`src/rtl/cam_capture_centroid_pkg.sv`:
```
// -----------------------------------------------------------------------------
// cam_capture_centroid_pkg
// Shared definitions for the OV7670 capture / colour-centroid block:
// stored image geometry, RGB444 field widths, default colour thresholds,
// capture FSM state encoding and the per-component threshold test.
// -----------------------------------------------------------------------------
package cam_capture_centroid_pkg;

   // stored (decimated) image, camera delivers twice this in each direction
   localparam int IMG_COLS    = 80;
   localparam int IMG_ROWS    = 60;
   localparam int NB_IMG_PXLS = 13;

   // counter widths: camera-side 0..255 / 0..127, stored-side 0..127 / 0..63
   localparam int NB_CAM_COL  = 8;
   localparam int NB_CAM_ROW  = 7;
   localparam int NB_COL      = 7;
   localparam int NB_ROW      = 6;

   // RGB444
   localparam int NB_COMP     = 4;
   localparam int NB_PXL      = 3 * NB_COMP;

   // default colour thresholds on a 4-bit component
   localparam int THR_HI      = 8;
   localparam int THR_LO      = 6;

   typedef enum logic [1:0] {
      ST_SYNC   = 2'd0,
      ST_VBLANK = 2'd1,
      ST_ACTIVE = 2'd2
   } cam_state_t;

   typedef struct packed {
      logic [NB_COMP-1:0] r;
      logic [NB_COMP-1:0] g;
      logic [NB_COMP-1:0] b;
   } rgb444_t;

   // A component passes when it is high (filter bit 1) or low (filter bit 0).
   function automatic logic comp_pass(input logic [NB_COMP-1:0] comp,
                                      input logic               want_hi,
                                      input logic [NB_COMP-1:0] thr_hi,
                                      input logic [NB_COMP-1:0] thr_lo);
      return want_hi ? (comp >= thr_hi) : (comp < thr_lo);
   endfunction

endpackage

```
`src/rtl/cam_capture_centroid_bbox.sv`:
```
// -----------------------------------------------------------------------------
// bbox_centroid
// Tracks the bounding box of matching stored pixels over one frame and, at
// frame end, publishes its centre. With no match the previous centre is held
// and cent_valid drops.
//
// Ports
//   clk, rst_n          clock, synchronous active-low reset
//   init                re-arm the box (frame start)
//   hit                 a matching pixel was stored this cycle
//   hit_col, hit_row    stored coordinates of that pixel
//   fin                 frame end: publish centre
//   cent_col, cent_row  centre of the box, truncated
//   cent_valid          1 when the finished frame had at least one match
// -----------------------------------------------------------------------------
module bbox_centroid
   import cam_capture_centroid_pkg::*;
(
   input  logic              clk,
   input  logic              rst_n,
   input  logic              init,
   input  logic              hit,
   input  logic [NB_COL-1:0] hit_col,
   input  logic [NB_ROW-1:0] hit_row,
   input  logic              fin,
   output logic [NB_COL-1:0] cent_col,
   output logic [NB_ROW-1:0] cent_row,
   output logic              cent_valid
);

   logic [NB_COL-1:0] min_col;
   logic [NB_COL-1:0] max_col;
   logic [NB_ROW-1:0] min_row;
   logic [NB_ROW-1:0] max_row;
   logic              found;

   // one extra bit so min+max cannot wrap before the halving
   logic [NB_COL:0]   sum_col;
   logic [NB_ROW:0]   sum_row;

   assign sum_col = {1'b0, min_col} + {1'b0, max_col};
   assign sum_row = {1'b0, min_row} + {1'b0, max_row};

   always_ff @(posedge clk) begin
      if (!rst_n) begin
         min_col    <= '0;
         max_col    <= '0;
         min_row    <= '0;
         max_row    <= '0;
         found      <= 1'b0;
         cent_col   <= '0;
         cent_row   <= '0;
         cent_valid <= 1'b0;
      end else begin
         if (init) begin
            // min starts at all-ones, max at zero, so the first hit sets both
            min_col <= '1;
            max_col <= '0;
            min_row <= '1;
            max_row <= '0;
            found   <= 1'b0;
         end else if (hit) begin
            if (hit_col < min_col) min_col <= hit_col;
            if (hit_col > max_col) max_col <= hit_col;
            if (hit_row < min_row) min_row <= hit_row;
            if (hit_row > max_row) max_row <= hit_row;
            found <= 1'b1;
         end

         if (fin) begin
            if (found) begin
               cent_col   <= sum_col[NB_COL:1];
               cent_row   <= sum_row[NB_ROW:1];
               cent_valid <= 1'b1;
            end else begin
               cent_valid <= 1'b0;
            end
         end
      end
   end

endmodule

```
`src/rtl/cam_capture_centroid.sv`:
```
// -----------------------------------------------------------------------------
// cam_capture_centroid
// OV7670 RGB444 capture into an 80x60 frame buffer (every second camera
// column and row of a 160x120 stream), with an optional {R,G,B} colour
// filter and a test-pattern mode. The bounding box of matching pixels is
// tracked and its centre reported once per frame.
//
// Ports
//   clk, rst_n             camera PCLK, synchronous active-low reset
//   cam_vsync, cam_href    camera frame / line strobes
//   cam_data[7:0]          RGB444 bytes: byte0[3:0]=R, byte1={G,B}
//   testmode               write column test pattern instead of camera data
//   rgbfilter[2:0]         {R,G,B} colour filter, 000 = pass everything
//   fb_we, fb_addr, fb_wdata  frame-buffer write port, R in [11:8]
//   cent_col, cent_row     centre of matching pixels of the last frame
//   cent_valid             last frame had at least one match
//   frame_done             one-cycle pulse at the end of each captured frame
//
// state     | meaning
// ----------+-------------------------------------------------------------
// ST_SYNC   | after reset; waits for a vsync pulse, nothing is written
// ST_VBLANK | vertical blank; address/counters cleared, waits vsync low
// ST_ACTIVE | frame data; pixels assembled, decimated, filtered, written
// -----------------------------------------------------------------------------
module cam_capture_centroid
   import cam_capture_centroid_pkg::*;
#(
   parameter int c_img_cols    = IMG_COLS,
   parameter int c_img_rows    = IMG_ROWS,
   parameter int c_nb_img_pxls = NB_IMG_PXLS,
   parameter int c_thr_hi      = THR_HI,
   parameter int c_thr_lo      = THR_LO
) (
   input  logic                     clk,
   input  logic                     rst_n,
   input  logic                     cam_vsync,
   input  logic                     cam_href,
   input  logic [7:0]               cam_data,
   input  logic                     testmode,
   input  logic [2:0]               rgbfilter,
   output logic                     fb_we,
   output logic [c_nb_img_pxls-1:0] fb_addr,
   output logic [NB_PXL-1:0]        fb_wdata,
   output logic [NB_COL-1:0]        cent_col,
   output logic [NB_ROW-1:0]        cent_row,
   output logic                     cent_valid,
   output logic                     frame_done
);

   localparam logic [NB_CAM_COL-1:0]    COL_LIM  = NB_CAM_COL'(2 * c_img_cols);
   localparam logic [NB_CAM_ROW-1:0]    ROW_LIM  = NB_CAM_ROW'(2 * c_img_rows);
   localparam logic [c_nb_img_pxls-1:0] STRIDE   = c_nb_img_pxls'(c_img_cols);
   localparam logic [c_nb_img_pxls-1:0] ADDR_END = c_nb_img_pxls'(c_img_cols * c_img_rows);
   localparam logic [NB_COMP-1:0]       THR_H    = NB_COMP'(c_thr_hi);
   localparam logic [NB_COMP-1:0]       THR_L    = NB_COMP'(c_thr_lo);

   cam_state_t               state;
   logic                     href_d;
   logic                     phase;
   logic [NB_COMP-1:0]       r_hold;
   logic [NB_CAM_COL-1:0]    col_cnt;
   logic [NB_CAM_ROW-1:0]    row_cnt;
   logic [c_nb_img_pxls-1:0] row_base;
   logic [c_nb_img_pxls-1:0] addr_cnt;
   logic [2:0]               filt_q;
   logic                     tm_q;

   rgb444_t                  pix;
   logic                     pix_done;
   logic                     in_win;
   logic                     keep;
   logic                     match;
   logic                     hit;
   logic [NB_COL-1:0]        img_col;
   logic [NB_ROW-1:0]        img_row;
   logic [NB_PXL-1:0]        tp_pix;
   logic [NB_PXL-1:0]        src_pix;
   logic [NB_PXL-1:0]        wdata;
   logic                     bb_init;
   logic                     bb_fin;

   assign pix      = {r_hold, cam_data};
   assign img_col  = col_cnt[NB_CAM_COL-1:1];
   assign img_row  = row_cnt[NB_CAM_ROW-1:1];

   // a vsync edge wins over a second byte arriving in the same cycle, so a
   // pixel cut by the end of frame is simply dropped
   assign pix_done = (state == ST_ACTIVE) && !cam_vsync && cam_href && phase;
   assign in_win   = (col_cnt < COL_LIM) && (row_cnt < ROW_LIM) &&
                     !col_cnt[0] && !row_cnt[0] && (addr_cnt < ADDR_END);
   assign keep     = pix_done && in_win;

   assign match    = (filt_q != 3'b000) &&
                     comp_pass(pix.r, filt_q[2], THR_H, THR_L) &&
                     comp_pass(pix.g, filt_q[1], THR_H, THR_L) &&
                     comp_pass(pix.b, filt_q[0], THR_H, THR_L);
   assign hit      = keep && match;

   assign tp_pix   = {{NB_COMP{img_col[6]}}, {NB_COMP{img_col[5]}}, {NB_COMP{img_col[4]}}};
   assign src_pix  = tm_q ? tp_pix : pix;
   assign wdata    = ((filt_q == 3'b000) || match) ? src_pix : '0;

   assign bb_init  = (state == ST_VBLANK) && !cam_vsync;
   assign bb_fin   = (state == ST_ACTIVE) && cam_vsync;

   always_ff @(posedge clk) begin
      if (!rst_n) begin
         state      <= ST_SYNC;
         href_d     <= 1'b0;
         phase      <= 1'b0;
         r_hold     <= '0;
         col_cnt    <= '0;
         row_cnt    <= '0;
         row_base   <= '0;
         addr_cnt   <= '0;
         filt_q     <= '0;
         tm_q       <= 1'b0;
         fb_we      <= 1'b0;
         fb_addr    <= '0;
         fb_wdata   <= '0;
         frame_done <= 1'b0;
      end else begin
         fb_we      <= 1'b0;
         frame_done <= 1'b0;
         href_d     <= cam_href;

         case (state)
            ST_SYNC: begin
               phase <= 1'b0;
               if (cam_vsync) state <= ST_VBLANK;
            end

            ST_VBLANK: begin
               phase    <= 1'b0;
               col_cnt  <= '0;
               row_cnt  <= '0;
               row_base <= '0;
               addr_cnt <= '0;
               fb_addr  <= '0;
               if (!cam_vsync) begin
                  state  <= ST_ACTIVE;
                  filt_q <= rgbfilter;
                  tm_q   <= testmode;
               end
            end

            ST_ACTIVE: begin
               if (cam_vsync) begin
                  state      <= ST_VBLANK;
                  frame_done <= 1'b1;
                  phase      <= 1'b0;
               end else if (!cam_href) begin
                  phase   <= 1'b0;
                  col_cnt <= '0;
                  if (href_d) begin
                     if (row_cnt != '1) row_cnt <= row_cnt + 1'b1;
                     // after a stored (even) line the next stored line starts
                     // one stride further, however short this line was
                     if (!row_cnt[0] && (row_cnt < ROW_LIM)) begin
                        row_base <= row_base + STRIDE;
                        addr_cnt <= row_base + STRIDE;
                     end
                  end
               end else if (!phase) begin
                  phase  <= 1'b1;
                  r_hold <= cam_data[NB_COMP-1:0];
               end else begin
                  phase <= 1'b0;
                  if (col_cnt != '1) col_cnt <= col_cnt + 1'b1;
                  if (keep) begin
                     fb_we    <= 1'b1;
                     fb_addr  <= addr_cnt;
                     fb_wdata <= wdata;
                     addr_cnt <= addr_cnt + 1'b1;
                  end
               end
            end

            default: state <= ST_SYNC;
         endcase
      end
   end

   bbox_centroid u_bbox (
      .clk        (clk),
      .rst_n      (rst_n),
      .init       (bb_init),
      .hit        (hit),
      .hit_col    (img_col),
      .hit_row    (img_row),
      .fin        (bb_fin),
      .cent_col   (cent_col),
      .cent_row   (cent_row),
      .cent_valid (cent_valid)
   );

endmodule

```
`config.mk`:
```
export PLATFORM = ihp-sg13g2
export DESIGN_NAME = cam_capture_centroid
export DESIGN_NICKNAME = d
export VERILOG_FILES = /design/src/rtl/cam_capture_centroid_pkg.sv /design/src/rtl/cam_capture_centroid_bbox.sv /design/src/rtl/cam_capture_centroid.sv
export SDC_FILE = /design/constraint.sdc
export NUM_CORES = 1
export LEC_CHECK = 0
export ABC_AREA = 1
export BUFFER_PORTS_ARGS = -buffer_cell sg13g2_buf_2
export CAP_MARGIN = 20
export CORE_MARGIN = 24
export CORE_UTILIZATION = 45
export CTS_CLUSTER_DIAMETER = 150
export DETAILED_ROUTE_END_ITERATION = 10
export PLACE_DENSITY = 0.7
export SYNTH_ARGS = -nofsm -noshare
export SYNTH_HDL_FRONTEND = slang
export SYNTH_HIERARCHICAL = 1
export SYNTH_SLANG_ARGS = --single-unit
```
`constraint.sdc`:
```
create_clock -name clk -period 4.1 [get_ports clk]
set_input_delay 0.82 -clock clk [delete_from_list [all_inputs] [get_ports clk]]
set_output_delay 0.82 -clock clk [all_outputs]
set_load 0.05 [all_outputs]
```
Yosys cells after proc, flatten, opt, wreduce, memory -nomap -nowiden
Index checks and enable logic that the tools add are counted.
W data, S select, Z words.
{"block": "classes", "n_reduce_logical": 46, "n_lt_le_gt_ge": 13, "add_sub_neg": 6, "n_eq_ne": 19, "n_bitwise": 5, "mux": 46}
{"cell": "$mux W13", "n": 12}
{"cell": "$pmux W13 S2", "n": 3}
{"cell": "$mux W7", "n": 7}
{"cell": "$mux W8", "n": 4}
{"cell": "$mux W12", "n": 2}
{"cell": "$reduce_and A5 Y1", "n": 4}
{"cell": "$mux W6", "n": 3}
{"cell": "$pmux W8 S2", "n": 1}
{"cell": "$reduce_and A2 Y1", "n": 8}
{"cell": "$logic_and A1 B1 Y1", "n": 15}
{"cell": "$ne A2 B2 Y1 const B", "n": 7}
{"cell": "$pmux W7 S2", "n": 1}
{"cell": "$add A13 B1 Y13 const B", "n": 1}
{"cell": "$add A13 B7 Y13 const B", "n": 1}
{"cell": "$lt A13 B13 Y1 const B", "n": 1}
{"cell": "$ge A4 B4 Y1 const B", "n": 3}
{"cell": "$lt A4 B3 Y1 const B", "n": 3}
{"cell": "$reduce_bool A2 Y1", "n": 5}
{"cell": "$mux W1", "n": 9}
{"cell": "$ne A3 B3 Y1 const B", "n": 3}
{"cell": "$add A7 B7 Y8", "n": 1}
{"cell": "$add A8 B1 Y8 const B", "n": 1}
{"cell": "$lt A8 B8 Y1 const B", "n": 1}
{"cell": "$ne A8 B8 Y1 const B", "n": 1}
{"cell": "other kinds (25)", "n": 38}
{"block": "totals", "word_cells": 157, "register_bits": 121, "output_inout_bits": 41, "inputBits": 16}

Depth between registers and ports, before layout
{"block": "depth", "depth_word": 11, "depth_mapped": 15, "depth_no_buf": 14}

Hierarchy
The synthesis kept the hierarchy.
{"mod": "cam_capture_centroid", "area_per_inst_um2": 7284.7, "instances": 1, "cells_per_inst": 495, "seq_area_each_um2": 3723.1}
{"mod": "bbox_centroid", "area_per_inst_um2": 4372.2, "instances": 1, "cells_per_inst": 312, "seq_area_each_um2": 2008.5}

Worst setup path before layout
No wires, ideal clock.
{"block": "synth_path", "path_type": "input port to flip-flop", "from": "input cam_href", "to": "register u_bbox.min_col[0]", "required_ns": 3.974, "path_buffers": 3, "setup_ns": 0.126, "arrival_ns": 2.270, "stages": 15, "slack_ns": 1.704, "cell_sequence": "buf_2 nand2_1 buf_4 nor3_2 nand3_1 nor2_2 inv_4 buf_1 nor2_1 inv_1 a21oi_1 nand2_2 nand2_2 nand2_1 a21oi_2"}
{"block": "synth_between", "elab_chain_len": 6}
{"item": "from (decl)", "line": "cam_capture_centroid.sv:37", "source": "input logic cam_href,"}
{"item": "$logic_and A1 B1 Y1 (2 in a row)", "line": "cam_capture_centroid.sv:88", "source": "assign pix_done = (state == ST_ACTIVE) && !cam_vsync && cam_href && phase;"}
{"item": "$logic_and A1 B1 Y1", "line": "cam_capture_centroid.sv:91", "source": "assign keep = pix_done && in_win;"}
{"item": "$logic_and A1 B1 Y1", "line": "cam_capture_centroid.sv:97", "source": "assign hit = keep && match;"}
{"item": "named net hit", "line": "cam_capture_centroid.sv:73", "source": "logic hit;"}
{"item": "$reduce_bool A2 Y1 (no line)"}
{"item": "$reduce_and A2 Y1 (no line)"}
{"item": "to (signal assigned)", "line": "cam_capture_centroid_bbox.sv:63", "source": "if (hit_col < min_col) min_col <= hit_col;"}
{"item": "to (decl)", "line": "cam_capture_centroid_bbox.sv:31", "source": "logic [NB_COL-1:0] min_col;"}
The timed path passes the listed nets, and every way through them passes these cells.
A chain may end at the register's enable or synchronous reset.

Final worst setup path
{"block": "layout_path", "from": "input cam_href", "to": "register u_bbox.min_col[4]"}
Same word-level chain as after synthesis.

==> out/qor.csv <==
metric;value;unit
diode count;0;
antenna viol nets, final;0;
Fin. Hold Viols;0;
Final nets;1053;
Worst Setup Start Kind;input pin;
cell count of the worst hold path;2;
reg2reg path depth;13;
via count;5593;
worst reg2reg setup slack;2.04;ns
VDD IR-drop max;5.104;mV
CP Class;in2reg;
IO buf count;56;
setup bufs post-CTS;0;
Period minus WS final;2.239;ns
worst r2r dst;u_bbox/min_col[4];
Die Width;209.0;microns
leakage;721.4;nW
core area;24920;sq um
final core utilization;58.42;%
Avg WL per Cell;20.29;microns
Slew HR;86.24;%
final wirelength;21.23;mm
TritonCTS clock tree;done;
Mean Syn Cell Area;14.45;sq um
hold_sp;u_bbox/found;
worst-margin pin slew;0.3449;ns
combinational share of power;4.0;%
DRT iter0 DRCs;179;
Die Ht;209.0;microns
number of buffers created by CTS;49;
sequential-to-total area share from yosys stat;49.17;%
Post-Syn Instances;807;
first-pass GRT wire length;34.64;mm
row count;41;
distinct cell type count after synthesis;31;
hold buffer count at CTS;0;
# DRC;0;
final setup fails;0;
pin count of the biggest net entering global routing;17;
TritonRoute pass-1 iters;4;
Starting Density;46.78;%
RSZ-0062 raised after global routing;false;
area growth from synthesis to layout;24.89;%
share of cells above drive strength 1;14.44;%
Clock power frac;48.3;%
cell internal pwr;2.779;mW
synthesized flop and latch total;117;
CP delay by family, top;simple AND/OR/NAND/NOR gates;
Max stage delay on crit path;0.29;ns
status;complete, but fails checks;
initial antenna violation count;0;
Hold Path End;u_bbox/found;
Clk Latency, worst-skew pair;0.37;ns
fin crit share;54.60;%
clock-pin slew on the worst setup and hold paths;0.02;ns
clk buf depth;3;
share of the synthesized area in the top cell type;49.17;%
CP cell instances;buf_2 > nand2_1 > nor3_2 > nand3_1 > nor2_2 > inv_4 > nor2_1 > inv_1 > a21oi_1 > nand2_2 > nand2_2 > nand2_1 > a21oi_2;
clk sinks;117;
vias per cell;5.347;
worst path buffer plus inverter count;3;
CTS H-Tree Depth;5;
top post-synthesis cells by area;dfrbpq_1, a21oi_1, nand2_1;
pwr dens;229.3;nW/um^2
violated checks;fanout limit;
final count of pins violating max slew;0;
crit path max fanout;8;
Worst EP required;4.34;ns
setup_tns;0;ns
root buf cell;buf_8;
Sw Pwr;0.5594;mW
gr usage total;6.573;%
I/O pin count;57;
max-fanout violation count;1;
reg-to-reg startpoint;state[1];
Max Cap Violations;0;
CP max-delay cell;nor2_1;
Clock Skew;0.005346;ns
FMAX;446.7;MHz
Resized cells post-CTS;0;
Worst EP arrival;2.48;ns
Sw Share;16.75;%
final HPWL from detailed placement;16.32;mm
synth warn;4;
die area;43660;sq um
vias in the first global route;5593;
TAP cells;0;
element type at the critical path end;flip-flop;
Final GP Congestion;0.4997;
Congestion Overflow GR;0;
Flop pwr share;47.7;%
Worst Hold Class;reg2reg;
post-synthesis cell area;11660;sq um
Synth area leader;dfrbpq_1;
power groups by stage:
| stage | clock (mW) | sequential (mW) | combinational, mW |
|---|---|---|---|
| global placement | 0 | 1.60 | 0.130 |
| global route | 1.69 | 1.59 | 0.151 |
| finish | 1.61 | 1.59 | 0.134 |
| floorplan | 0 | 1.61 | 0.0893 |
| detailed placement | 0 | 1.60 | 0.132 |
| CTS | 1.63 | 1.59 | 0.133 |
worst max path at each step:
stage          startpoint  cells after the start                 to  slack (ns)
3_3_place_gp     cam_href                     13  u_bbox/max_row[1]        1.64
6_report         cam_href                     13  u_bbox/min_col[4]        1.86
2_1_floorplan    cam_href                     15  u_bbox/min_col[0]        1.70
3_5_place_dp     cam_href                     13  u_bbox/max_row[1]        1.49
4_1_cts          cam_href                     13  u_bbox/min_col[4]        1.88
5_1_grt          cam_href                     13  u_bbox/min_col[4]        1.73
routing by layer:
metal   vias up  wire length [microns]  GRT usage (%)
Metal5        -                      1              0
Metal3       78                   9291          10.62
Metal2     2391                  11640          16.24
Metal4        2                    296              0
Metal1     3122                      -              -
worst register-to-register path, stage delays in order, from the launching register on:
cell,delay (ns)
dfrbpq_1,0.20
nor2b_2,0.12
nand2_1,0.14
nor3_2,0.14
nand3_1,0.12
nor2_2,0.20
inv_4,0.09
nor2_1,0.29
inv_1,0.13
a21oi_1,0.14
nand2_2,0.14
nand2_2,0.08
nand2_1,0.09
a21oi_2,0.07
through the flow:
stage	cells	hold WS, ns	setup WS, ns	power (mW)	cell area (sq um)
2_1_floorplan	922	0.2701	1.704	1.701	12490
3_3_place_gp	986	0.2859	1.636	1.732	12990
3_5_place_dp	986	0.2876	1.495	1.735	12990
4_1_cts	1046	0.2943	1.877	3.357	14560
5_1_grt	1046	0.3046	1.725	3.439	14560
6_report	1046	0.2904	1.861	3.339	14560
layout make-up:
type	count	area, sq um
Fill cell	1389	10360
Sequential cell	117	5732
Multi-Input combinational cell	558	5048
Clock buffer	49	1504
Tie cell	117	849.1
Timing Repair Buffer	95	791.1
Inverter	99	575.2
Clock inverter	11	59.88
cells in the final DEF (no fill, tap or decap), types with 2 or more instances in the layout:
| cell type | n |
|---|---|
| nor2_2 | 3 |
| xnor2_1 | 10 |
| buf_1 | 39 |
| nand3b_1 | 3 |
| nand2_2 | 16 |
| nand2b_1 | 13 |
| a21oi_2 | 5 |
| tiehi | 117 |
| nand4_1 | 3 |
| o21ai_1 | 77 |
| nand3_1 | 46 |
| inv_2 | 2 |
| a21oi_1 | 115 |
| buf_8 | 33 |
| inv_4 | 6 |
| nand2_1 | 116 |
| nor3_1 | 26 |
| nor3_2 | 13 |
| and2_1 | 2 |
| buf_2 | 56 |
| nor2b_1 | 7 |
| xor2_1 | 11 |
| dfrbpq_1 | 117 |
| a22oi_1 | 16 |
| inv_1 | 102 |
| buf_16 | 16 |
| nor2_1 | 72 |
registers in the layout, summed over array words and instances, names as in the netlist, 7 cells and up:
signal,cells
fb_addr,13
row_cnt,7
u_bbox/cent_col,7
fb_wdata,12
u_bbox/max_col,7
addr_cnt,13
row_base,9
col_cnt,8
u_bbox/min_col,7
synthesized netlist by cell type:
cell,count
a21o_1,1
a21oi_1,115
a21oi_2,5
a22oi_1,16
and2_1,2
and3_1,1
buf_1,24
buf_2,1
buf_4,4
buf_8,2
dfrbpq_1,117
inv_1,91
inv_2,2
inv_4,6
nand2_1,116
nand2_2,16
nand2b_1,13
nand3_1,46
nand3b_1,3
nand4_1,3
nor2_1,72
nor2_2,3
nor2b_1,7
nor2b_2,1
nor3_1,26
nor3_2,13
o21ai_1,77
or2_1,1
tiehi,2
xnor2_1,10
xor2_1,11
cell families after synthesis:
kind of cell	Yosys count	share of synthesized area, %
compound gates	214	17.16
xor+xnor	21	2.615
buf+inv	130	7.409
flops	117	49.17
other cells	2	0.1245
simple gates	323	23.52
No activity file was read; power rests on OpenSTA's default activity.
